This run uses the IHP SG13G2 PDK with a modified .lib file. The gates' delay, capacitance and power values were changed, so the results differ from those of the original IHP SG13G2. The other PDK files (.lef, .gds, wire RC) are unchanged.

===== src/rtl/mips32_pkg.sv =====
// mips32_pkg: shared opcodes, register-file geometry and scoreboard defaults
// for the MIPS32 pipeline.
package mips32_pkg;

  localparam int NREG   = 32;
  localparam int RIDX_W = $clog2(NREG);

  localparam int DEF_ALU_LAT  = 2;
  localparam int DEF_LOAD_LAT = 2;

  localparam logic [5:0] OP_ADD   = 6'b000000;
  localparam logic [5:0] OP_OR    = 6'b000011;
  localparam logic [5:0] OP_MUL   = 6'b000101;
  localparam logic [5:0] OP_LW    = 6'b001000;
  localparam logic [5:0] OP_SW    = 6'b001001;
  localparam logic [5:0] OP_ADDI  = 6'b001010;
  localparam logic [5:0] OP_SUBI  = 6'b001011;
  localparam logic [5:0] OP_BNEQZ = 6'b001101;
  localparam logic [5:0] OP_HLT   = 6'b111111;

  function automatic int cnt_width(int lat);
    return $clog2(lat + 1);
  endfunction

endpackage


===== src/rtl/mips32_hazard_scoreboard_if.sv =====
// mips32_hazard_scoreboard_if: ID-stage operand request bundle and the
// scoreboard's stall/issue answer.
interface mips32_hazard_scoreboard_if #(
  parameter int RIDX_W = mips32_pkg::RIDX_W
);

  logic              id_valid;
  logic [RIDX_W-1:0] id_rs;
  logic              id_rs_used;
  logic [RIDX_W-1:0] id_rt;
  logic              id_rt_used;
  logic [RIDX_W-1:0] id_rd;
  logic              id_rd_we;
  logic              id_is_load;
  logic              stall;
  logic              issue;

  modport master (
    output id_valid, id_rs, id_rs_used,
    output id_rt, id_rt_used,
    output id_rd, id_rd_we, id_is_load,
    input  stall, issue
  );

  modport slave (
    input  id_valid, id_rs, id_rs_used,
    input  id_rt, id_rt_used,
    input  id_rd, id_rd_we, id_is_load,
    output stall, issue
  );

endinterface


===== src/rtl/mips32_sb_entry.sv =====
// mips32_sb_entry: writeback countdown for one architectural register,
// plus its source and destination hazard compares.
module mips32_sb_entry #(
  parameter int CW       = 2,
  parameter int LOAD_LAT = 2,
  parameter bit FWD_EN   = 1'b0
) (
  input  logic          clk,
  input  logic          rst_n,
  input  logic          hold,
  input  logic          set,
  input  logic [CW-1:0] new_lat,
  input  logic          set_ld,
  output logic          busy,
  output logic          src_haz,
  output logic          waw_haz
);

  localparam logic [CW-1:0] LD_THR = CW'(LOAD_LAT - 1);

  logic [CW-1:0] cnt_q, cnt_d;
  logic          ld_q, ld_d;

  always_comb begin
    cnt_d = cnt_q;
    ld_d  = ld_q;
    if (!hold && cnt_q != '0) begin
      cnt_d = cnt_q - 1'b1;
    end
    if (set) begin
      cnt_d = new_lat;
      ld_d  = set_ld;
    end
  end

  // Forwarding hides ALU results; only the load's first cycle is unsafe.
  always_comb begin
    busy    = cnt_q != '0;
    waw_haz = cnt_q > new_lat;
    if (FWD_EN) begin
      src_haz = ld_q && (cnt_q > LD_THR);
    end else begin
      src_haz = busy;
    end
  end

  always_ff @(posedge clk or negedge rst_n) begin
    if (!rst_n) begin
      cnt_q <= '0;
      ld_q  <= 1'b0;
    end else begin
      cnt_q <= cnt_d;
      ld_q  <= ld_d;
    end
  end

endmodule


===== src/rtl/mips32_hazard_scoreboard.sv =====
// mips32_hazard_scoreboard: ID-stage RAW/WAW scoreboard that holds issue
// until every source is readable and no older write would land later.
module mips32_hazard_scoreboard #(
  parameter int NREG     = mips32_pkg::NREG,
  parameter int RIDX_W   = $clog2(NREG),
  parameter int ALU_LAT  = mips32_pkg::DEF_ALU_LAT,
  parameter int LOAD_LAT = mips32_pkg::DEF_LOAD_LAT,
  parameter bit FWD_EN   = 1'b0,
  parameter int CNT_W    = 32
) (
  input  logic                      clk,
  input  logic                      rst_n,
  mips32_hazard_scoreboard_if.slave sb,
  input  logic                      flush,
  input  logic                      halted,
  output logic [NREG-1:0]           busy_vec,
  output logic [CNT_W-1:0]          stall_cycles
);

  import mips32_pkg::*;

  localparam int            CW    = cnt_width(LOAD_LAT);
  localparam logic [CW-1:0] ALU_L = CW'(ALU_LAT);
  localparam logic [CW-1:0] LD_L  = CW'(LOAD_LAT);

  logic [NREG-1:0]  busy, src_haz, waw_haz;
  logic [CW-1:0]    new_lat;
  logic             active, rs_haz, rt_haz, waw;
  logic             stall_c, issue_c, wr_en;
  logic [CNT_W-1:0] stall_cycles_q, stall_cycles_d;

  assign new_lat = sb.id_is_load ? LD_L : ALU_L;

  assign busy[0]    = 1'b0;
  assign src_haz[0] = 1'b0;
  assign waw_haz[0] = 1'b0;

  for (genvar r = 1; r < NREG; r++) begin : g_ent
    mips32_sb_entry #(
      .CW       (CW),
      .LOAD_LAT (LOAD_LAT),
      .FWD_EN   (FWD_EN)
    ) u_ent (
      .clk     (clk),
      .rst_n   (rst_n),
      .hold    (halted),
      .set     (wr_en && (sb.id_rd == RIDX_W'(r))),
      .new_lat (new_lat),
      .set_ld  (sb.id_is_load),
      .busy    (busy[r]),
      .src_haz (src_haz[r]),
      .waw_haz (waw_haz[r])
    );
  end

  // Outputs are forced quiet while reset is asserted.
  always_comb begin
    active  = rst_n && sb.id_valid && !flush && !halted;
    rs_haz  = sb.id_rs_used && src_haz[sb.id_rs];
    rt_haz  = sb.id_rt_used && src_haz[sb.id_rt];
    waw     = sb.id_rd_we && waw_haz[sb.id_rd];
    stall_c = active && (rs_haz || rt_haz || waw);
    issue_c = active && !stall_c;
    wr_en   = issue_c && sb.id_rd_we && (sb.id_rd != '0);
  end

  always_comb begin
    stall_cycles_d = stall_cycles_q;
    if (stall_c && stall_cycles_q != '1) begin
      stall_cycles_d = stall_cycles_q + 1'b1;
    end
  end

  always_ff @(posedge clk or negedge rst_n) begin
    if (!rst_n) begin
      stall_cycles_q <= '0;
    end else begin
      stall_cycles_q <= stall_cycles_d;
    end
  end

  assign sb.stall     = stall_c;
  assign sb.issue     = issue_c;
  assign busy_vec     = busy;
  assign stall_cycles = stall_cycles_q;

endmodule

===== src/flat_wrapper.sv =====
// flat-port wrapper written by rule: the top's interface ports become plain ports
module mips32_hazard_scoreboard_flat import mips32_pkg::*;
#(
  parameter int NREG     = mips32_pkg::NREG,
  parameter int RIDX_W   = $clog2(NREG),
  parameter int ALU_LAT  = mips32_pkg::DEF_ALU_LAT,
  parameter int LOAD_LAT = mips32_pkg::DEF_LOAD_LAT,
  parameter bit FWD_EN   = 1'b0,
  parameter int CNT_W    = 32
)
  (clk, rst_n, flush, halted, busy_vec, stall_cycles, sb_id_valid, sb_id_rs, sb_id_rs_used, sb_id_rt, sb_id_rt_used, sb_id_rd, sb_id_rd_we, sb_id_is_load, sb_stall, sb_issue);
  mips32_hazard_scoreboard_if #(.RIDX_W(RIDX_W)) sb_i ();
  input  logic clk;
  input  logic rst_n;
  input  logic flush;
  input  logic halted;
  output logic [NREG-1:0] busy_vec;
  output logic [CNT_W-1:0] stall_cycles;
  input wire logic [$bits(sb_i.id_valid)-1:0] sb_id_valid;
  input wire logic [$bits(sb_i.id_rs)-1:0] sb_id_rs;
  input wire logic [$bits(sb_i.id_rs_used)-1:0] sb_id_rs_used;
  input wire logic [$bits(sb_i.id_rt)-1:0] sb_id_rt;
  input wire logic [$bits(sb_i.id_rt_used)-1:0] sb_id_rt_used;
  input wire logic [$bits(sb_i.id_rd)-1:0] sb_id_rd;
  input wire logic [$bits(sb_i.id_rd_we)-1:0] sb_id_rd_we;
  input wire logic [$bits(sb_i.id_is_load)-1:0] sb_id_is_load;
  output wire logic [$bits(sb_i.stall)-1:0] sb_stall;
  output wire logic [$bits(sb_i.issue)-1:0] sb_issue;
  assign sb_i.id_valid = sb_id_valid;
  assign sb_i.id_rs = sb_id_rs;
  assign sb_i.id_rs_used = sb_id_rs_used;
  assign sb_i.id_rt = sb_id_rt;
  assign sb_i.id_rt_used = sb_id_rt_used;
  assign sb_i.id_rd = sb_id_rd;
  assign sb_i.id_rd_we = sb_id_rd_we;
  assign sb_i.id_is_load = sb_id_is_load;
  assign sb_stall = sb_i.stall;
  assign sb_issue = sb_i.issue;
  mips32_hazard_scoreboard #(.NREG(NREG), .RIDX_W(RIDX_W), .ALU_LAT(ALU_LAT), .LOAD_LAT(LOAD_LAT), .FWD_EN(FWD_EN), .CNT_W(CNT_W)) u_core (.clk(clk), .rst_n(rst_n), .sb(sb_i), .flush(flush), .halted(halted), .busy_vec(busy_vec), .stall_cycles(stall_cycles));
endmodule

===== config.mk =====
export PLATFORM = ihp-sg13g2
export DESIGN_NAME = mips32_hazard_scoreboard_flat
export DESIGN_NICKNAME = d
export VERILOG_FILES = /design/src/rtl/mips32_pkg.sv /design/src/rtl/mips32_hazard_scoreboard_if.sv /design/src/rtl/mips32_sb_entry.sv /design/src/rtl/mips32_hazard_scoreboard.sv /design/src/flat_wrapper.sv
export SDC_FILE = /design/constraint.sdc
export NUM_CORES = 1
export LEC_CHECK = 0
export BUFFER_PORTS_ARGS = -buffer_cell sg13g2_buf_4
export CORE_MARGIN = 25
export CORE_UTILIZATION = 50
export CTS_CLUSTER_SIZE = 4
export DETAILED_ROUTE_END_ITERATION = 6
export LIB_FILES = /design/modified/sg13g2_stdcell_typ_1p20V_25C.lib
export PLACE_DENSITY = 0.75
export SYNTH_ARGS = -nofsm -noshare
export SYNTH_HDL_FRONTEND = slang
export SYNTH_SLANG_ARGS = --single-unit

===== constraint.sdc =====
create_clock -name clk -period 2.7 [get_ports clk]
set_input_delay 0.405 -clock clk [delete_from_list [all_inputs] [get_ports clk]]
set_output_delay 0.405 -clock clk [all_outputs]
set_load 0.005 [all_outputs]

===== ihp-sg13g2_excerpts/config.mk =====
# From ihp-sg13g2/config.mk (excerpt)
# The design's config.mk overrides what is set with ?=.
export DONT_USE_CELLS += \
sg13g2_lgcp_1 \
sg13g2_sighold \
sg13g2_slgcp_1 \
sg13g2_dfrbp_2
export CORE_MARGIN ?= 17.5
export PLACE_DENSITY ?= 0.65
export MIN_ROUTING_LAYER    ?= Metal2
export MAX_ROUTING_LAYER    ?= Metal5

===== ihp-sg13g2_excerpts/tech.lef =====
# From ihp-sg13g2/lef/sg13g2_tech.lef (excerpt)
LAYER Metal2
  TYPE ROUTING ;
  DIRECTION VERTICAL ;
  PITCH 0.48 ;
  WIDTH 0.20 ;
END Metal2
LAYER Metal3
  TYPE ROUTING ;
  DIRECTION HORIZONTAL ;
  PITCH 0.42 ;
  WIDTH 0.20 ;
END Metal3
LAYER Metal4
  TYPE ROUTING ;
  DIRECTION VERTICAL ;
  PITCH 0.48 ;
  WIDTH 0.20 ;
END Metal4
LAYER Metal5
  TYPE ROUTING ;
  DIRECTION HORIZONTAL ;
  PITCH 0.42 ;
  WIDTH 0.20 ;
END Metal5
# From ihp-sg13g2/lef/sg13g2_stdcell.lef (excerpt)
SITE CoreSite
  CLASS CORE ;
  SIZE 0.48 BY 3.78 ;
END CoreSite

===== ihp-sg13g2_excerpts/setRC.tcl =====
# From ihp-sg13g2/setRC.tcl (excerpt)
# kohm/um and pF/um, for estimates until the routed wires are extracted.
set_layer_rc -layer Metal2 -resistance 2.53519E-03 -capacitance 1.69121E-04
set_layer_rc -layer Metal3 -resistance 1.54329E-03 -capacitance 1.82832E-04
set_layer_rc -layer Metal4 -resistance 6.31424E-04 -capacitance 1.66454E-04
set_layer_rc -layer Metal5 -resistance 6.84051E-04 -capacitance 8.57431E-05
set_wire_rc -signal -resistance 2.07259E-03 -capacitance 1.73072E-04
set_wire_rc -clock -resistance 2.48603E-03 -capacitance 1.44812E-04

===== ihp-sg13g2_excerpts/modified/cells.lib =====
/* Modified .lib (not the original IHP SG13G2 values) */
/* Excerpt of the modified library that the flow read. Cells: for some kinds of gate, the type with
   the most total area after synthesis of run 1. It also covers part of the worst setup path after
   synthesis of run 1. Some of that path's arcs have their delay table, with only the index points
   near the path's slews and loads. Of an arc's conditions, only those that set its delay on the
   path are kept. The other tables are samples, cut to their first index points. Other cells,
   attributes and tables are omitted. */
/* /design/modified/sg13g2_stdcell_typ_1p20V_25C.lib (modified) */
library (sg13g2_stdcell_typ_1p20V_25C) {
  delay_model : table_lookup;
  capacitive_load_unit (1,pf);
  leakage_power_unit : "1pW";
  time_unit : "1ns";
  voltage_unit : "1V";
  nom_voltage : 1.2;
  power_lut_template (POWER_7x7ds1) {
    variable_1 : input_transition_time;
    variable_2 : total_output_net_capacitance;
  }
  lu_table_template (TIMING_DELAY_7x7ds1) {
    variable_1 : input_net_transition;
    variable_2 : total_output_net_capacitance;
  }
  power_lut_template (passive_POWER_7x1ds1) {
    variable_1 : input_transition_time;
  }
  cell (sg13g2_a22oi_1) {
    area : 10.8486;
    cell_leakage_power : 208.298;
    pin (Y) {
      direction : "output";
      function : "!((A1*A2)+(B1*B2))";
      timing () {
        related_pin : "A1";
        timing_sense : negative_unate;
        timing_type : combinational;
        cell_rise (TIMING_DELAY_7x7ds1) {
          index_1 ("0.0186, 0.0966");
          index_2 ("0.001, 0.0234, 0.039");
          values ( \
            "0.0794907, 0.272758, 0.405339", \
            "0.120581, 0.321718, 0.454847" \
          );
        }
      }
    }
    pin (A1) {
      direction : "input";
      capacitance : 0.00260703;
      rise_capacitance : 0.00258768;
      fall_capacitance : 0.00262639;
    }
    pin (A2) {
      direction : "input";
      capacitance : 0.00260038;
      rise_capacitance : 0.00264353;
      fall_capacitance : 0.00255724;
    }
    pin (B1) {
      direction : "input";
      capacitance : 0.00255181;
      rise_capacitance : 0.00266704;
      fall_capacitance : 0.00243659;
    }
    pin (B2) {
      direction : "input";
      capacitance : 0.00253293;
      rise_capacitance : 0.00258618;
      fall_capacitance : 0.00247968;
    }
  }
  cell (sg13g2_and2_1) {
    area : 9.072;
    cell_leakage_power : 200.911;
    pin (X) {
      direction : "output";
      function : "(A*B)";
    }
    pin (A) {
      direction : "input";
      capacitance : 0.00249171;
      rise_capacitance : 0.00249348;
      fall_capacitance : 0.00248993;
    }
    pin (B) {
      direction : "input";
      capacitance : 0.0024854;
      rise_capacitance : 0.00253771;
      fall_capacitance : 0.00243309;
    }
  }
  cell (sg13g2_and3_1) {
    area : 12.7008;
    pin (X) {
      direction : "output";
      function : "(A*B*C)";
      timing () {
        related_pin : "C";
        timing_sense : positive_unate;
        timing_type : combinational;
        cell_fall (TIMING_DELAY_7x7ds1) {
          index_1 ("0.0186, 0.0966");
          index_2 ("0.001, 0.0234");
          values ( \
            "0.12166, 0.224942", \
            "0.189372, 0.29392" \
          );
        }
      }
    }
    pin (A) {
      direction : "input";
      capacitance : 0.00248501;
      rise_capacitance : 0.00247803;
      fall_capacitance : 0.00249197;
    }
    pin (B) {
      direction : "input";
      capacitance : 0.00246412;
      rise_capacitance : 0.0025054;
      fall_capacitance : 0.00242284;
    }
    pin (C) {
      direction : "input";
      capacitance : 0.00247203;
      rise_capacitance : 0.00252508;
      fall_capacitance : 0.00241898;
    }
  }
  cell (sg13g2_buf_1) {
    area : 7.2576;
    cell_leakage_power : 104.801;
    pin (X) {
      direction : "output";
      function : "A";
    }
    pin (A) {
      direction : "input";
      capacitance : 0.00160701;
      rise_capacitance : 0.00162784;
      fall_capacitance : 0.00158618;
    }
  }
  cell (sg13g2_buf_4) {
    area : 14.5152;
    pin (X) {
      direction : "output";
      function : "A";
      timing () {
        related_pin : "A";
        timing_sense : positive_unate;
        timing_type : combinational;
        cell_fall (TIMING_DELAY_7x7ds1) {
          index_1 ("0.0186, 0.0966");
          index_2 ("0.001, 0.0936, 0.156");
          values ( \
            "0.0955402, 0.193768, 0.24795", \
            "0.152763, 0.252534, 0.306956" \
          );
        }
      }
    }
    pin (A) {
      direction : "input";
      capacitance : 0.00262853;
      rise_capacitance : 0.00274003;
      fall_capacitance : 0.00251703;
    }
  }
  cell (sg13g2_dfrbpq_1) {
    area : 48.9888;
    cell_leakage_power : 699.407;
    pin (Q) {
      direction : "output";
      function : "IQ";
      timing () {
        related_pin : "CLK";
        timing_sense : non_unate;
        timing_type : rising_edge;
        cell_rise (TIMING_DELAY_7x7ds1) {
          index_1 ("0.0186, 0.0966");
          index_2 ("0.001, 0.0234, 0.039");
          values ( \
            "0.203206, 0.288023, 0.344334", \
            "0.252048, 0.337613, 0.394074" \
          );
        }
      }
    }
    pin (CLK) {
      direction : "input";
      capacitance : 0.00252041;
      rise_capacitance : 0.00270211;
      fall_capacitance : 0.00230842;
      internal_power () {
        rise_power (passive_POWER_7x1ds1) {
          index_1 ("0.0186, 0.0966, 0.174");
          values ( \
            "0.0112677, 0.0108737, 0.0109006" \
          );
        }
      }
    }
    pin (D) {
      direction : "input";
      capacitance : 0.00129185;
      rise_capacitance : 0.00128267;
      fall_capacitance : 0.00130105;
    }
    pin (RESET_B) {
      direction : "input";
      capacitance : 0.00462886;
      rise_capacitance : 0.0046379;
      fall_capacitance : 0.00462133;
    }
    ff (IQ,IQN) {
      clear : "RESET_B'";
      clocked_on : "CLK";
      next_state : "D";
    }
  }
  cell (sg13g2_inv_1) {
    area : 5.4432;
    cell_leakage_power : 66.1534;
    pin (Y) {
      direction : "output";
      function : "!(A)";
      timing () {
        related_pin : "A";
        timing_sense : negative_unate;
        timing_type : combinational;
        cell_rise (TIMING_DELAY_7x7ds1) {
          index_1 ("0.0186, 0.0966");
          index_2 ("0.001, 0.0234, 0.039");
          values ( \
            "0.0197421, 0.081501, 0.123012", \
            "0.0382401, 0.122284, 0.165448" \
          );
        }
      }
    }
    pin (A) {
      direction : "input";
      capacitance : 0.00309685;
      rise_capacitance : 0.00315274;
      fall_capacitance : 0.00304097;
    }
  }
  cell (sg13g2_mux2_1) {
    area : 18.144;
    pin (X) {
      direction : "output";
      function : "(!S*A0)+(S*A1)";
      timing () {
        related_pin : "A0";
        timing_sense : positive_unate;
        timing_type : combinational;
        cell_fall (TIMING_DELAY_7x7ds1) {
          index_1 ("0.0186, 0.0966");
          index_2 ("0.001, 0.0234");
          values ( \
            "0.152581, 0.269437", \
            "0.202189, 0.320757" \
          );
        }
      }
    }
    pin (A0) {
      direction : "input";
      capacitance : 0.00264152;
      rise_capacitance : 0.00268186;
      fall_capacitance : 0.00260118;
    }
    pin (A1) {
      direction : "input";
      capacitance : 0.00274038;
      rise_capacitance : 0.00278056;
      fall_capacitance : 0.0027002;
    }
    pin (S) {
      direction : "input";
      capacitance : 0.00479779;
      rise_capacitance : 0.00484176;
      fall_capacitance : 0.00475383;
    }
  }
  cell (sg13g2_mux4_1) {
    area : 38.1024;
    cell_leakage_power : 599.818;
    pin (X) {
      direction : "output";
      function : "(A0*(!S0*!S1))+(A1*(S0*!S1))+(A2*(!S0*S1))+(A3*(S0*S1))";
      timing () {
        related_pin : "S0";
        timing_sense : negative_unate;
        timing_type : combinational;
        when : "(A2 * !A3 * S1)";
        cell_fall (TIMING_DELAY_7x7ds1) {
          index_1 ("0.174, 0.3294");
          index_2 ("0.001, 0.0234, 0.039");
          values ( \
            "0.407705, 0.534428, 0.597065", \
            "0.466051, 0.592474, 0.654856" \
          );
        }
      }
    }
    pin (A0) {
      direction : "input";
      capacitance : 0.00264328;
      rise_capacitance : 0.00268459;
      fall_capacitance : 0.00260197;
    }
    pin (A1) {
      direction : "input";
      capacitance : 0.00262175;
      rise_capacitance : 0.00266052;
      fall_capacitance : 0.00258299;
    }
    pin (A2) {
      direction : "input";
      capacitance : 0.002642;
      rise_capacitance : 0.00268166;
      fall_capacitance : 0.00260233;
    }
    pin (A3) {
      direction : "input";
      capacitance : 0.00270067;
      rise_capacitance : 0.00273922;
      fall_capacitance : 0.00266211;
    }
    pin (S0) {
      direction : "input";
      capacitance : 0.00783634;
      rise_capacitance : 0.00933913;
      fall_capacitance : 0.00633355;
    }
    pin (S1) {
      direction : "input";
      capacitance : 0.00476715;
      rise_capacitance : 0.00481964;
      fall_capacitance : 0.00471466;
    }
  }
  cell (sg13g2_nand2_1) {
    area : 7.2576;
    cell_leakage_power : 66.6214;
    pin (Y) {
      direction : "output";
      function : "!(A*B)";
      timing () {
        related_pin : "A";
        timing_sense : negative_unate;
        timing_type : combinational;
        cell_rise (TIMING_DELAY_7x7ds1) {
          index_1 ("0.0186, 0.0966, 0.174");
          index_2 ("0.001, 0.0234, 0.039");
          values ( \
            "0.0213549, 0.0816487, 0.12229", \
            "0.0410833, 0.121742, 0.163834", \
            "0.0509285, 0.15351, 0.200628" \
          );
        }
      }
      internal_power () {
        related_pin : "B";
        rise_power (POWER_7x7ds1) {
          index_1 ("0.0186, 0.0966");
          index_2 ("0.001, 0.0234, 0.039");
          values ( \
            "0.00343349, 0.00369318, 0.00364974", \
            "0.00316497, 0.00345357, 0.00346272" \
          );
        }
      }
    }
    pin (A) {
      direction : "input";
      capacitance : 0.00277049;
      rise_capacitance : 0.00281053;
      fall_capacitance : 0.00273045;
    }
    pin (B) {
      direction : "input";
      capacitance : 0.002859;
      rise_capacitance : 0.00297219;
      fall_capacitance : 0.00274579;
    }
  }
  cell (sg13g2_nor2_1) {
    area : 7.2576;
    cell_leakage_power : 65.5096;
    pin (Y) {
      direction : "output";
      function : "!(A+B)";
      timing () {
        related_pin : "A";
        timing_sense : negative_unate;
        timing_type : combinational;
        cell_rise (TIMING_DELAY_7x7ds1) {
          index_1 ("0.0186, 0.0966");
          index_2 ("0.001, 0.0234");
          values ( \
            "0.0557907, 0.22998", \
            "0.0872621, 0.271373" \
          );
        }
      }
    }
    pin (A) {
      direction : "input";
      capacitance : 0.0026758;
      rise_capacitance : 0.00265072;
      fall_capacitance : 0.00270088;
    }
    pin (B) {
      direction : "input";
      capacitance : 0.00256877;
      rise_capacitance : 0.00263364;
      fall_capacitance : 0.0025039;
    }
  }
  cell (sg13g2_o21ai_1) {
    area : 9.072;
    cell_leakage_power : 102.578;
    pin (Y) {
      direction : "output";
      function : "!((A1+A2)*B1)";
      timing () {
        related_pin : "A2";
        timing_sense : negative_unate;
        timing_type : combinational;
        cell_rise (TIMING_DELAY_7x7ds1) {
          index_1 ("0.0186, 0.0966");
          index_2 ("0.001, 0.0234");
          values ( \
            "0.0766138, 0.283437", \
            "0.115146, 0.33011" \
          );
        }
      }
      internal_power () {
        related_pin : "B1";
        rise_power (POWER_7x7ds1) {
          index_1 ("0.0186, 0.0966");
          index_2 ("0.001, 0.0234");
          values ( \
            "0.00165709, 0.00215961", \
            "0.00150703, 0.00192866" \
          );
        }
      }
    }
    pin (A1) {
      direction : "input";
      capacitance : 0.00323669;
      rise_capacitance : 0.00332561;
      fall_capacitance : 0.00314776;
    }
    pin (A2) {
      direction : "input";
      capacitance : 0.00320698;
      rise_capacitance : 0.00338644;
      fall_capacitance : 0.00302751;
    }
    pin (B1) {
      direction : "input";
      capacitance : 0.00308124;
      rise_capacitance : 0.00316764;
      fall_capacitance : 0.00299485;
    }
  }
  cell (sg13g2_or2_1) {
    area : 9.072;
    cell_leakage_power : 97.6607;
    pin (X) {
      direction : "output";
      function : "(A+B)";
    }
    pin (A) {
      direction : "input";
      capacitance : 0.00207375;
      rise_capacitance : 0.00206581;
      fall_capacitance : 0.00208168;
    }
    pin (B) {
      direction : "input";
      capacitance : 0.00192958;
      rise_capacitance : 0.00197313;
      fall_capacitance : 0.00188603;
    }
  }
  cell (sg13g2_or4_1) {
    area : 14.5152;
    pin (X) {
      direction : "output";
      function : "(A+B+C+D)";
      timing () {
        related_pin : "D";
        timing_sense : positive_unate;
        timing_type : combinational;
        cell_fall (TIMING_DELAY_7x7ds1) {
          index_1 ("0.0186, 0.0966");
          index_2 ("0.001, 0.0234");
          values ( \
            "0.250476, 0.404841", \
            "0.296505, 0.451501" \
          );
        }
      }
    }
    pin (A) {
      direction : "input";
      capacitance : 0.00217379;
      rise_capacitance : 0.00218486;
      fall_capacitance : 0.00216273;
    }
    pin (B) {
      direction : "input";
      capacitance : 0.00209761;
      rise_capacitance : 0.00212709;
      fall_capacitance : 0.00206813;
    }
    pin (C) {
      direction : "input";
      capacitance : 0.00207009;
      rise_capacitance : 0.00211291;
      fall_capacitance : 0.00202727;
    }
    pin (D) {
      direction : "input";
      capacitance : 0.00200112;
      rise_capacitance : 0.00208872;
      fall_capacitance : 0.00191353;
    }
  }
  cell (sg13g2_tielo) {
    area : 7.2576;
    cell_leakage_power : 79.8302;
    pin (L_LO) {
      direction : "output";
      function : "0";
    }
  }
  cell (sg13g2_xnor2_1) {
    area : 14.5152;
    cell_leakage_power : 257.092;
    pin (Y) {
      direction : "output";
      function : "!(A^B)";
      timing () {
        related_pin : "A";
        timing_sense : non_unate;
        timing_type : combinational;
        cell_rise (TIMING_DELAY_7x7ds1) {
          index_1 ("0.0186, 0.0966");
          index_2 ("0.001, 0.0234, 0.039");
          values ( \
            "0.0941053, 0.322498, 0.47808", \
            "0.141752, 0.378149, 0.534361" \
          );
        }
      }
    }
    pin (A) {
      direction : "input";
      capacitance : 0.00573423;
      rise_capacitance : 0.00576808;
      fall_capacitance : 0.00570037;
    }
    pin (B) {
      direction : "input";
      capacitance : 0.00519008;
      rise_capacitance : 0.0052118;
      fall_capacitance : 0.00516835;
    }
  }
}

# results with the modified .lib
# Yosys cells after proc, flatten, opt, wreduce, memory -nomap -nowiden
# Cells that the tools add are included.
[totals]
ff_bits = 94
latch_bits = 0
ramBits = 0
romBits = 0
in_bits = 24
elab_cells = 339
mem_count = 0
[op_classes]
addsub = 32
multipliers = 0
div = 0
n_lt_le_gt_ge = 34
eq_ne = 32
shift = 0
muxes = 68
bitwise_logic = 0
reduce_logical = 141
[ops]
columns = ["op", "count"]
rows = [
  ["2-bit 2-to-1 mux", 62],
  ["2-bit nonzero test", 62],
  ["5-bit equality test, second input constant", 16],
  ["1-bit logical AND", 73],
  ["2-bit > comparator, second input constant", 31],
  ["2-bit by 1-bit subtractor with 2-bit output, second input constant", 31],
  ["5-bit by 4-bit equality test with 1-bit output, second input constant", 8],
  ["32-bit by 1-bit adder with 32-bit output, second input constant", 1],
  ["32-bit != test, second input constant", 1],
  ["5-bit by 3-bit equality test with 1-bit output, second input constant", 4],
  ["5-bit by 6-bit less-than comparator with 1-bit output, second input constant", 3],
  ["1-bit binary-select mux with 5-bit select", 3],
  ["5-bit by 2-bit equality test with 1-bit output, second input constant", 2],
  ["5-bit by 1-bit equality test with 1-bit output, second input constant", 1],
  ["5-bit nonzero test", 1],
  ["1-bit logical NOT", 3],
  ["1-bit 2-to-1 mux", 3],
  ["1-bit logical OR", 2],
]

# Logic depth before layout (Yosys ltp)
# Gate-level depths: netlist of run 1.
[depth]
depth_word = 13
ltp_mapped = 14
ltp_nobuf = 9

# Modules after synthesis
# Synthesis of run 1 repeated with hierarchy kept, for this count alone.
[unflattened]
cells_unflattened = 829
area_unflattened_um2 = 12270.2
[by_module_without_submodules]
columns = ["mod", "instances", "cells_each", "area_per_inst_um2"]
rows = [
  ["mips32_sb_entry", 31, 16, 217.7],
  ["mips32_hazard_scoreboard", 1, 333, 5523.0],
]

# Worst setup path before layout of run 1
# OpenSTA, ideal clock, no wires.
[synth_timing]
kind = "input to register"
start = "in sb_id_rt[0]"
end = "reg u_core.g_ent[12].u_ent.cnt_q[1]"
setup_ns = 0.173
t_arrival_ns = 2.753
required_time_ns = 2.527
setup_slack_ns = -0.226
stages = 11
path_buffers = 4
cell_sequence = "buf_1 > mux4_1 > mux2_1 > mux2_1 > and3_1 > or4_1 > buf_4 > or4_1 > buf_4 > buf_8 > o21ai_1"
[synth_via]
elab_chain_cells = 12
word_cells_on_any_way = 13
cone_classes = "mux (3); reduce/logical (10)"
[synth_lines]
columns = ["item", "line", "rtl"]
rows = [
  ["start, declared", "flat_wrapper.sv:22", "input wire logic [$bits(sb_i.id_rt)-1:0] sb_id_rt;"],
  ["1-bit binary-select mux with 5-bit select (*)", "mips32_hazard_scoreboard.sv:60", "rt_haz = sb.id_rt_used && src_haz[sb.id_rt];"],
  ["1-bit 2-to-1 mux (not written as such) (*)", "mips32_hazard_scoreboard.sv:60", ""],
  ["1-bit logical AND (*)", "mips32_hazard_scoreboard.sv:60", ""],
  ["1-bit logical OR (*) (2 in a row)", "mips32_hazard_scoreboard.sv:62", "stall_c = active && (rs_haz || rt_haz || waw);"],
  ["1-bit logical AND (*)", "mips32_hazard_scoreboard.sv:62", ""],
  ["1-bit logical NOT (*)", "mips32_hazard_scoreboard.sv:63", "issue_c = active && !stall_c;"],
  ["1-bit logical AND (*)", "mips32_hazard_scoreboard.sv:63", ""],
  ["1-bit logical AND (*) (2 in a row)", "mips32_hazard_scoreboard.sv:64", "wr_en = issue_c && sb.id_rd_we && (sb.id_rd != '0);"],
  ["1-bit logical AND (*)", "mips32_hazard_scoreboard.sv:47", ".set (wr_en && (sb.id_rd == RIDX_W'(r))),"],
  ["2-bit 2-to-1 mux or 2-bit nonzero test (tied branches)", "--", ""],
  ["end signal, assigned", "mips32_sb_entry.sv:52", "cnt_q <= cnt_d;"],
  ["end, declared", "mips32_sb_entry.sv:21", "logic [CW-1:0] cnt_q, cnt_d;"],
]
# Every way passes the cells marked *; elsewhere a longest branch is shown, timed or not. The select of a mux whose other input is x is not followed.
# A chain may end at the register's enable or synchronous reset.

# Final worst setup path of run 1
[layout_timing]
start = "reg u_core.g_ent[28].u_ent.cnt_q[1]"
end = "out sb_stall"
[layout_via]
elab_chain_cells = 7
word_cells_on_any_way = 14
cone_classes = "order compare (1); mux (6); reduce/logical (7)"
[layout_lines]
columns = ["item", "line", "rtl"]
rows = [
  ["start, declared", "mips32_sb_entry.sv:21", ""],
  ["start signal, assigned", "mips32_sb_entry.sv:52", ""],
  ["branches (longest 5 deep; another with 2-bit > comparator)", "--", ""],
  ["1-bit logical OR (*)", "mips32_hazard_scoreboard.sv:62", ""],
  ["1-bit logical AND (*)", "mips32_hazard_scoreboard.sv:62", ""],
  ["end, declared", "flat_wrapper.sv:27", "output wire logic [$bits(sb_i.stall)-1:0] sb_stall;"],
]
# Mark *: on every way between the ends. The select of a mux whose other input is x is not followed.

# The excerpt's cells in the synthesized netlist of run 1
[synth_cells_by_type]
columns = ["cell", "count", "area_um2"]
rows = [
  ["dfrbpq_1", 94, 4604.9],
  ["nand2_1", 91, 660.4],
  ["o21ai_1", 65, 589.7],
  ["buf_1", 72, 522.5],
  ["mux4_1", 13, 495.3],
  ["xnor2_1", 30, 435.5],
  ["buf_4", 29, 420.9],
  ["nor2_1", 58, 420.9],
  ["a22oi_1", 34, 368.9],
  ["or2_1", 31, 281.2],
  ["mux2_1", 12, 217.7],
  ["and2_1", 21, 190.5],
  ["inv_1", 18, 98.0],
  ["and3_1", 4, 50.8],
  ["or4_1", 2, 29.0],
  ["tielo", 1, 7.3],
  ["other types (16)", 144, 1613.0],
  ["total", 719, 11006.7],
]

# Cell delays on the worst setup path before layout of run 1
# OpenSTA, ideal clock, no wires.
[synth_path_start]
kind = "input to register"
input_arrival_ns = 0.4050
[synth_path_arcs]
columns = ["cell", "arc", "edges", "in_slew_ns", "fanout", "load_cap_pF", "cell_delay_ns", "t_out_ns"]
rows = [
  ["buf_1", "A to X", "rise to rise", 0.0000, 7, 0.0383, 0.2276, 0.6326],
  ["mux4_1", "S0 to X", "rise to fall", 0.2503, 1, 0.0027, 0.4460, 1.0786],
  ["mux2_1", "A1 to X", "fall to fall", 0.0651, 1, 0.0026, 0.1904, 1.2690],
  ["mux2_1", "A0 to X", "fall to fall", 0.0552, 1, 0.0024, 0.1833, 1.4522],
  ["and3_1", "C to X", "fall to fall", 0.0540, 1, 0.0019, 0.1566, 1.6089],
  ["or4_1", "D to X", "fall to fall", 0.0354, 1, 0.0025, 0.2708, 1.8798],
  ["buf_4", "A to X", "fall to fall", 0.0729, 10, 0.0264, 0.1627, 2.0424],
  ["or4_1", "C to X", "fall to fall", 0.0558, 1, 0.0025, 0.3281, 2.3706],
  ["buf_4", "A to X", "fall to fall", 0.0723, 6, 0.0211, 0.1565, 2.5271],
  ["buf_8", "A to X", "fall to fall", 0.0500, 10, 0.0303, 0.1352, 2.6623],
  ["o21ai_1", "A2 to Y", "fall to rise", 0.0426, 1, 0.0013, 0.0911, 2.7534],
]
[synth_path_end]
t_arrival_ns = 2.7534
required_time_ns = 2.5272
setup_slack_ns = -0.2262

# results with the modified .lib
==> impl_metrics.tcl, run 1 <==
set metrics [dict create \
    status "finished with violations" \
    violations "fanout limit, setup timing" \
    seq_area_frac_synth_pct 41.8 \
    io_buffers 87 \
    wl_per_cell_um 27.5 \
    drv_fanout 1 \
    clkPwrFrac_pct 35.9 \
    clk_path_buf_depth 2 \
    cts.hold.buffers_added 0 \
    grt_pass1_wl_mm 38.6 \
    antenna_found_initial 0 \
    gr-total-overflow 0 \
    ir_drop_mv 5.59 \
    vias 5783 \
    setup_violations 95 \
    switchingPower_w 0.000480 \
    dieArea_um2 39400 \
    taps 0 \
    io_pins 90 \
    via_per_inst 6.36 \
    hold_viol_final 0 \
    fin_skew_ps 5.45 \
    rows 38 \
    seqPwrFrac_pct 57.3 \
    hp-class "primary input to flop" \
    cp-start-kind "flop" \
    power.leakage_nw 758 \
    fin_ws_ps -671 \
    grt_pass1_vias 5811 \
    clock_sinks 94 \
    synth_cells 719 \
    drtIter0Drc 507 \
    layout_min_cycle_time_ps 3370 \
    drv_cap 0 \
    reg2reg_from "u_core.g_ent[28].u_ent.cnt_q[1]" \
    p_comb_share_pct 6.8 \
    ys_types 32 \
    swShare_pct 14.1 \
    clk_pin_slew_ps 50 \
    synth_nets 743 \
    ys_warn_count 1 \
    grt_use_total_pct 8.54 \
    synth.avg_cell_area_um2 15.3 \
    slew_headroom_pct 84.1 \
    core_area_um2 21200 \
    setup.worst_path.start "u_core.g_ent[28].u_ent.cnt_q[1]" \
    start_util_pct 51.8 \
    cts_tree "done" \
    area_growth_pct 22.4 \
    arrival_ps 2970 \
    power.total_w 0.00340 \
    drive_gt1_share_pct 15.8 \
    end_kind "output pin" \
    path_class "flop to output pin" \
    nets 933 \
    grt_max_degree 17 \
    diodes 0 \
    rsz0062_at_grt "true" \
    ys_seq_elements 94 \
    finalWirelength_mm 25.0 \
    hold_start "halted" \
    ant_nets 0 \
    cts_made_buffers 17 \
    hpwl_mm 20.3 \
    critPathMaxFanout 4 \
    critPathRequiredTime_ps 2300 \
    place.gp.congestion 0.563 \
    htree_levels 4 \
    max_freq_mhz 297 \
    synth_flop_cell "dfrbpq_1" \
    synth_area_um2 11000 \
    slew_viol_final 0 \
    holdWs_ps 282 \
    drt_first_pass_iters 4 \
    powerDensity_nw_per_um2 252 \
    die_y_um 198 \
    clock_latency_ps 420 \
    drcViolationCount 0 \
    intPower_w 0.00292 \
    die_w_um 198 \
    worst_pin_slew_ps 399 \
    cts_root_buffer "buf_8" \
    fin_crit_sh_pct 125 \
]
==> synthesized netlist by cell type, types with 2 or more instances <==
| cell type | count | area share (%) |
|---|---|---|
| nand2b_1 | 5 | 0.41 |
| nand2_1 | 91 | 6.0 |
| o21ai_1 | 65 | 5.4 |
| nand3_1 | 38 | 3.1 |
| nor2b_1 | 9 | 0.74 |
| buf_8 | 10 | 2.1 |
| a21oi_1 | 4 | 0.33 |
| nand4_1 | 25 | 2.5 |
| a22oi_1 | 34 | 3.4 |
| nor4_1 | 4 | 0.40 |
| nor3_1 | 5 | 0.41 |
| buf_4 | 29 | 3.8 |
| or2_1 | 31 | 2.6 |
| xnor2_1 | 30 | 4.0 |
| dfrbpq_1 | 94 | 42 |
| and2_1 | 21 | 1.7 |
| mux2_1 | 12 | 2.0 |
| and3_1 | 4 | 0.46 |
| buf_1 | 72 | 4.7 |
| nand3b_1 | 4 | 0.46 |
| and4_1 | 7 | 0.92 |
| a221oi_1 | 6 | 0.79 |
| buf_2 | 23 | 1.9 |
| mux4_1 | 13 | 4.5 |
| inv_1 | 18 | 0.89 |
| or4_1 | 2 | 0.26 |
| nor2_1 | 58 | 3.8 |
==> metrics by stage <==
stage / setup WS (ps) / instances / utilization [%] / area (um^2) / setup TNS [ps]
2_1_floorplan: -62.1 / 719 / - / 11100 / -613
3_3_place_gp: -425 / 866 / 58.1 / 12300 / -30510
3_5_place_dp: -498 / 866 / 58.1 / 12300 / -36050
4_1_cts: -612 / 910 / 63.3 / 13400 / -17770
5_1_grt: -890 / 909 / 63.4 / 13500 / -44770
6_report: -671 / 909 / 63.4 / 13500 / -27460
==> routing by layer <==
layer | wire length [um] | up-vias | share of wire [%] | global-route usage, %
Metal5 | 24 | - | 0.096 | 0
Metal2 | 12200 | 2655 | 49 | 21.4
Metal4 | 1680 | 2 | 6.7 | 0.541
Metal3 | 11100 | 272 | 44 | 13.2
Metal1 | - | 2854 | - | -
==> logic make-up after synthesis <==
logic type / after synthesis / share of synthesized area [%]
XOR/XNOR: 30 / 3.96
buffers and inverters: 152 / 13.5
flip-flops: 94 / 41.8
AO/OA/AOI/OAI: 111 / 10.1
AND/OR/NAND/NOR: 306 / 24.1
other: 1 / 0.0659
multiplexers: 25 / 6.48
==> cell type report <==
| class | instances | area [um^2] |
|---|---|---|
| fill | 1048 | 7760 |
| multi-input combinational | 472 | 4910 |
| sequential | 94 | 4600 |
| timing repair buffer | 305 | 3070 |
| clock buffer | 19 | 778 |
| inverter | 18 | 102 |
| tie | 1 | 7.26 |
==> registers in the layout, indices dropped and copies added (netlist names) <==
| signal | flops |
|---|---|
| u_core.g_ent.u_ent.cnt_q | 62 |
| u_core.stall_cycles | 32 |
==> cell usage in the layout (no fill, tap or decap), drive strengths merged, types with 6 or more instances in the layout <==
master	instances
dfrbpq	94
buf	324
nor2b	9
nand3	38
a221oi	6
a22oi	34
mux2	12
xnor2	30
nor2	59
or2	31
and4	7
inv	18
nand4	25
and2	21
mux4	13
nand2	91
o21ai	65
==> critical path, cell delays in order (launching register included) <==
cell and delay (ps):
dfrbpq_1 240, or2_1 270, buf_1 150, mux4_1 290, mux2_1 250, mux2_1 220
and3_1 170, or4_1 440, buf_1 180, and2_2 200, buf_4 150
==> power groups by stage <==
stage	Clock (W)	Sequential [W]	Combinational (W)
after floorplan	0	0.00197	0.000127
after CTS	0.00123	0.00195	0.000230
final	0.00122	0.00195	0.000232
after global placement	0	0.00197	0.000213
after global routing	0.00129	0.00195	0.000251
after detailed placement	0	0.00198	0.000221
==> what timing repair did <==
| item | CTS | global route |
|---|---|---|
| resized for setup | 19 | 8 |
| setup buffers | 26 | 4 |
| endpoints found under the setup margin | 90 | 97 |
| pin swaps | 11 | 5 |
| endpoints found under the hold margin | 0 | 0 |
==> path summary, 6_finish.rpt <==
kind	slack [ps]	cells past startpoint	end
worst min-delay path	280	3	u_core.g_ent[16].u_ent.cnt_q[0]
max in group asynchronous	950	5	u_core.g_ent[14].u_ent.cnt_q[1]
worst min register to register	430	2	u_core.g_ent[6].u_ent.cnt_q[0]
worst max-delay path	-670	10	sb_stall
worst max register to register	-580	12	u_core.g_ent[11].u_ent.cnt_q[1]
min in group asynchronous	570	2	u_core.stall_cycles[16]
Power figures use the tool's default switching activity.
==> inputs of run 2 (changes only) <==
--- a/config.mk
+++ b/config.mk
@@ -11,7 +11,9 @@
 export CTS_CLUSTER_SIZE = 4
 export DETAILED_ROUTE_END_ITERATION = 6
 export LIB_FILES = /design/modified/sg13g2_stdcell_typ_1p20V_25C.lib
+export MAX_ROUTING_LAYER = Metal4
 export PLACE_DENSITY = 0.75
+export RECOVER_POWER = 25
 export SYNTH_ARGS = -nofsm -noshare
 export SYNTH_HDL_FRONTEND = slang
 export SYNTH_SLANG_ARGS = --single-unit
# results with the modified .lib
==> run 2 against run 1 <==
Compared with the run above:
- the run still ends with fanout limit, setup timing unresolved
- design area hardly changed
- clock power is essentially flat
- global-route usage increased by 3.2 points
- clock skew up 4.0 ps
- power about the same
- clock-buffer cell count stayed put
- critical path type unchanged
- critical endpoint is now sb_issue
- highest routed layer is now Metal4
==> impl_metrics.tcl, run 2 (synthesis results as in run 1) <==
set metrics [dict create \
    hp-class "primary input to flop" \
    rsz0062_at_grt "true" \
    ff2ff_path_depth 12 \
    antenna_found_initial 0 \
    seq_area_um2 4600 \
    cts_made_buffers 17 \
    powerDensity_nw_per_um2 252 \
    path_buf_inv 3 \
    cp_slowest_stage_delay_ps 460 \
    path_class "flop to output pin" \
    slew_headroom_pct 85.2 \
    clk_path_buf_depth 2 \
    nets 933 \
    fin_ws_ps -729 \
    clk_pin_slew_ps 50 \
    setup_violations 96 \
    clock_sinks 94 \
    finalWirelength_mm 25.0 \
    final_common_cell "buf_1" \
    dieArea_um2 39400 \
    via_per_inst 6.37 \
    rows 38 \
    wl_metal3_mm 11.1 \
    area_growth_pct 22.4 \
    fin_cells 909 \
    cp-start-kind "flop" \
    multiInputGateArea_um2 4910 \
    slowest_stage "or4_1" \
    post-route-util_pct 63.5 \
    grt_max_degree 17 \
    grt_pass1_wl_mm 38.6 \
    arrival_ps 3020 \
    taps 0 \
    fin_skew_ps 9.48 \
    holdPathEnd "u_core.g_ent[16].u_ent.cnt_q[0]" \
    hold_viol_final 0 \
    gr-total-overflow 0 \
    cts_root_buffer "buf_8" \
    reg2reg_from "u_core.g_ent[28].u_ent.cnt_q[1]" \
    clock_latency_ps 420 \
    drv_cap 0 \
    mostFrequentLayoutCells "buf_1 (185), dfrbpq_1 (94), nand2_1 (91), buf_4 (91), o21ai_1 (65)" \
    io_buffers 87 \
    start_util_pct 51.8 \
    cts_tree "done" \
    io_pins 90 \
    htree_levels 4 \
    worst_pin_slew_ps 370 \
    hold_depth 3 \
    largest_reg_flops 62 \
    drtIter0Drc 439 \
    drcViolationCount 0 \
    core_area_um2 21200 \
    fin_crit_sh_pct 127 \
    hpwl_mm 20.3 \
    reg2reg_to "u_core.g_ent[11].u_ent.cnt_q[1]" \
    place.gp.congestion 0.702 \
    top_register "u_core.g_ent.u_ent.cnt_q" \
    end_kind "output pin" \
    slew_viol_final 0 \
    power.leakage_nw 758 \
    layout_min_cycle_time_ps 3430 \
    setup.worst_path.start "u_core.g_ent[28].u_ent.cnt_q[1]" \
    fillers 1048 \
    max_freq_mhz 292 \
    die_y_um 198 \
    ant_nets 0 \
    vias 5788 \
    placed_cells 866 \
    wl_metal4_mm 1.48 \
    r2r_slack_ps -630 \
    drv_fanout 1 \
    wl_per_cell_um 27.5 \
    drive_gt1_share_pct 16.0 \
    status "finished with violations" \
    grt_pass1_vias 5835 \
    violations "fanout limit, setup timing" \
    cpLargestDelayFamily "simple AND/OR/NAND/NOR gates" \
    tns_ps -32700 \
    diodes 0 \
    metal2Wirelength_mm 12.4 \
    worstPathCellList "or2_1 -> buf_1 -> mux4_1 -> mux2_1 -> mux2_1 -> and3_1 -> or4_1 -> buf_4 -> nor2_1 -> buf_4" \
    die_w_um 198 \
    drt_first_pass_iters 5 \
    grt_use_total_pct 11.8 \
    critPathRequiredTime_ps 2300 \
    ir_drop_mv 5.59 \
    critPathMaxFanout 7 \
    hold_start "halted" \
]
-- run 2: cell types whose count changed in the layout (fill, tap and decap cells not counted) --
cell,previous run,this run
buf_4,90,91
buf_1,186,185
-- run 2: cell type report --
cell class / instances / area share [%]
Clock buffer: 19 / 5.77
Tie cell: 1 / 0.0538
Inverter: 18 / 0.754
Sequential cell: 94 / 34.2
Multi-Input combinational cell: 472 / 36.4
Timing Repair Buffer: 305 / 22.8
-- run 2: routing by layer --
metal | vias to the layer above | share of wire [%] | track usage, %
Metal1 | 2853 | - | -
Metal2 | 2690 | 50 | 21.1
Metal3 | 245 | 44 | 13.3
Metal4 | 0 | 5.9 | 0.597
Metal5 | - | 0 | -
-- run 2: worst max path at each step --
| stage | to | slack (ps) | depth (start not counted) |
|---|---|---|---|
| global placement | u_core.stall_cycles[25] | -430 | 12 |
| finish | sb_issue | -730 | 10 |
| global route | sb_issue | -890 | 10 |
| CTS | sb_issue | -610 | 9 |
| floorplan | u_core.g_ent[12].u_ent.cnt_q[1] | -60 | 13 |
| detailed placement | u_core.g_ent[27].u_ent.cnt_q[0] | -500 | 11 |
-- run 2: tightest hold or removal path: stages --
cell and delay (ps):
buf_4 120, nand2_1 40, a22oi_1 70
-- run 2: where the power goes --
group	switching, W	internal (W)	total (W)
logic	0.000112	0.000120	0.000232
clock network	0.000354	0.000863	0.00122
registers	0.0000132	0.00193	0.00195
-- run 2: timing repair --
action                                  4_1_cts  5_1_grt
resized for setup                            19        9
endpoints found under the setup margin       90       97
hold endpoints to repair                      0        0
hold buffers                                  0        0
pin swaps                                    11        5
setup buffers                                26        4
-- run 2: per-stage QoR --
step           instance area, um^2  hold WS, ps  setup slack, ps  power [W]
2_1_floorplan                11100          372            -62.1    0.00210
3_3_place_gp                 12300          403             -425    0.00219
3_5_place_dp                 12300          415             -498    0.00220
4_1_cts                      13400          263             -612    0.00341
5_1_grt                      13500          273             -887    0.00348
6_report                     13500          276             -729    0.00340
==> inputs of run 3 (changes only) <==
--- a/config.mk
+++ b/config.mk
@@ -14,6 +14,7 @@
 export MAX_ROUTING_LAYER = Metal4
 export PLACE_DENSITY = 0.75
 export RECOVER_POWER = 25
+export REMOVE_ABC_BUFFERS = 1
 export SYNTH_ARGS = -nofsm -noshare
 export SYNTH_HDL_FRONTEND = slang
 export SYNTH_SLANG_ARGS = --single-unit
# results with the modified .lib
==> run 3 against run 2 <==
Compared with the run above:
- the flow still finishes with violations (fanout limit, setup timing)
- highest routed layer unchanged
- clock power barely moved
- critical path type unchanged
- largest power group unchanged
- sequential share of layout area fell by 0.79 points
- cell count fell by 0.33%
==> impl_metrics.tcl, run 3 (synthesis results as in run 1) <==
set metrics [dict create \
    hpwl_mm 20.4 \
    nets 930 \
    hold_viol_final 0 \
    largest_reg_flops 62 \
    via_per_inst 6.43 \
    fin_cells 906 \
    fin_skew_ps 8.09 \
    clock_sinks 94 \
    place.gp.congestion 0.687 \
    cts_root_buffer "buf_8" \
    slew_headroom_pct 82.8 \
    powerDensity_nw_per_um2 250 \
    slew_viol_final 0 \
    critPathRequiredTime_ps 2300 \
    mostFrequentLayoutCells "buf_1 (178), dfrbpq_1 (94), nand2_1 (88)" \
    clock_latency_ps 420 \
    drv_cap 0 \
    finalWirelength_mm 25.8 \
    violations "fanout limit, setup timing" \
    metal4_usage_pct 0.451 \
    taps 0 \
    cts_made_buffers 17 \
    grtUsagemetal2_pct 22.4 \
    vias 5822 \
    setup_violations 96 \
    io_pins 90 \
    clk_pin_slew_ps 50 \
    status "finished with violations" \
    core_area_um2 21200 \
    path_class "flop to output pin" \
    area_growth_pct 25.3 \
    ant_nets 0 \
    die_y_um 198 \
    end_kind "output pin" \
    grt_use_total_pct 12.1 \
    drcViolationCount 0 \
    drtIter0Drc 502 \
    rows 38 \
    grt_pass1_vias 5673 \
    final_common_cell "buf_1" \
    fin_area_um2 13800 \
    clk_path_buf_depth 2 \
    top_register "u_core.g_ent.u_ent.cnt_q" \
    top_usage_layer "Metal2" \
    critPathMaxFanout 3 \
    post-route-util_pct 65.0 \
    dieArea_um2 39400 \
    grt_pass1_wl_mm 39.6 \
    fin_crit_sh_pct 126 \
    htree_levels 4 \
    power.leakage_nw 733 \
    wl_per_cell_um 28.5 \
    drv_fanout 1 \
    cts_tree "done" \
    grt_max_degree 17 \
    start_util_pct 51.8 \
    cp-start-kind "flop" \
    worst_pin_slew_ps 432 \
    fin_ws_ps -710 \
    arrival_ps 3000 \
    die_w_um 198 \
    diodes 0 \
    tns_ps -51040 \
    layout_min_cycle_time_ps 3410 \
    antenna_found_initial 0 \
    gr-total-overflow 0 \
    io_buffers 87 \
    rsz0062_at_grt "true" \
    max_freq_mhz 293 \
    drive_gt1_share_pct 16.8 \
    ff2ff_path_depth 12 \
    drt_first_pass_iters 4 \
    hold_depth 3 \
    placed_cells 874 \
    grt_use_metal3_pct 13.2 \
    hp-class "primary input to flop" \
    placed_area_um2 12400 \
    ir_drop_mv 5.25 \
]
run 3: cell types whose count changed in the layout (fill, tap and decap cells not counted), sizes merged:
cell  before  now
buf      324  321
run 3: worst paths after layout:
kind	startpoint	to	slack [ps]
min	halted	u_core.g_ent[28].u_ent.cnt_q[1]	360
max in group asynchronous	rst_n	u_core.g_ent[3].u_ent.cnt_q[1]	790
max	u_core.g_ent[18].u_ent.cnt_q[0]	sb_stall	-710
max reg2reg	u_core.g_ent[18].u_ent.cnt_q[0]	u_core.g_ent[13].u_ent.cnt_q[1]	-660
min in group asynchronous	rst_n	u_core.stall_cycles[31]	640
min reg2reg	u_core.stall_cycles[31]	u_core.stall_cycles[31]	440
run 3: critical path: stages (launching register included):
cell,delay (ps)
dfrbpq_1,230
or2_1,280
buf_1,160
mux4_1,300
mux2_1,220
mux2_1,210
and3_1,220
or4_1,470
buf_8,200
and2_1,150
buf_4,140
run 3: final cells by class:
type	count	area, um^2
Fill cell	1028	7440
Multi-Input combinational cell	472	4930
Tie cell	1	7.26
Clock buffer	19	778
Inverter	18	98.0
Timing Repair Buffer	302	3380
Sequential cell	94	4600
run 3: layer usage:
metal   vias to the layer above  routed length, um
Metal2                     2678              13100
Metal3                      297              11100
Metal1                     2847                  -
Metal4                        0               1640
Metal5                        -                  0
run 3: power breakdown:
part,total (W),internal (W),switching [W]
sequential,0.00195,0.00193,0.0000139
clock,0.00122,0.000863,0.000357
combinational,0.000282,0.000162,0.000120
run 3: per-stage QoR:
step	hold slack, ps	total power (W)	setup WS (ps)
after floorplan	370	0.00206	-771
after global placement	405	0.00219	-626
after CTS	342	0.00345	-698
final	364	0.00345	-710
after global routing	360	0.00355	-867
after detailed placement	424	0.00220	-662
run 3: what timing repair did:
action / in CTS / in global routing
hold buffers: 0 / 0
setup endpoints to repair: 96 / 96
pin swaps: 7 / 23
setup buffers: 10 / 6
gates resized for setup: 38 / 20
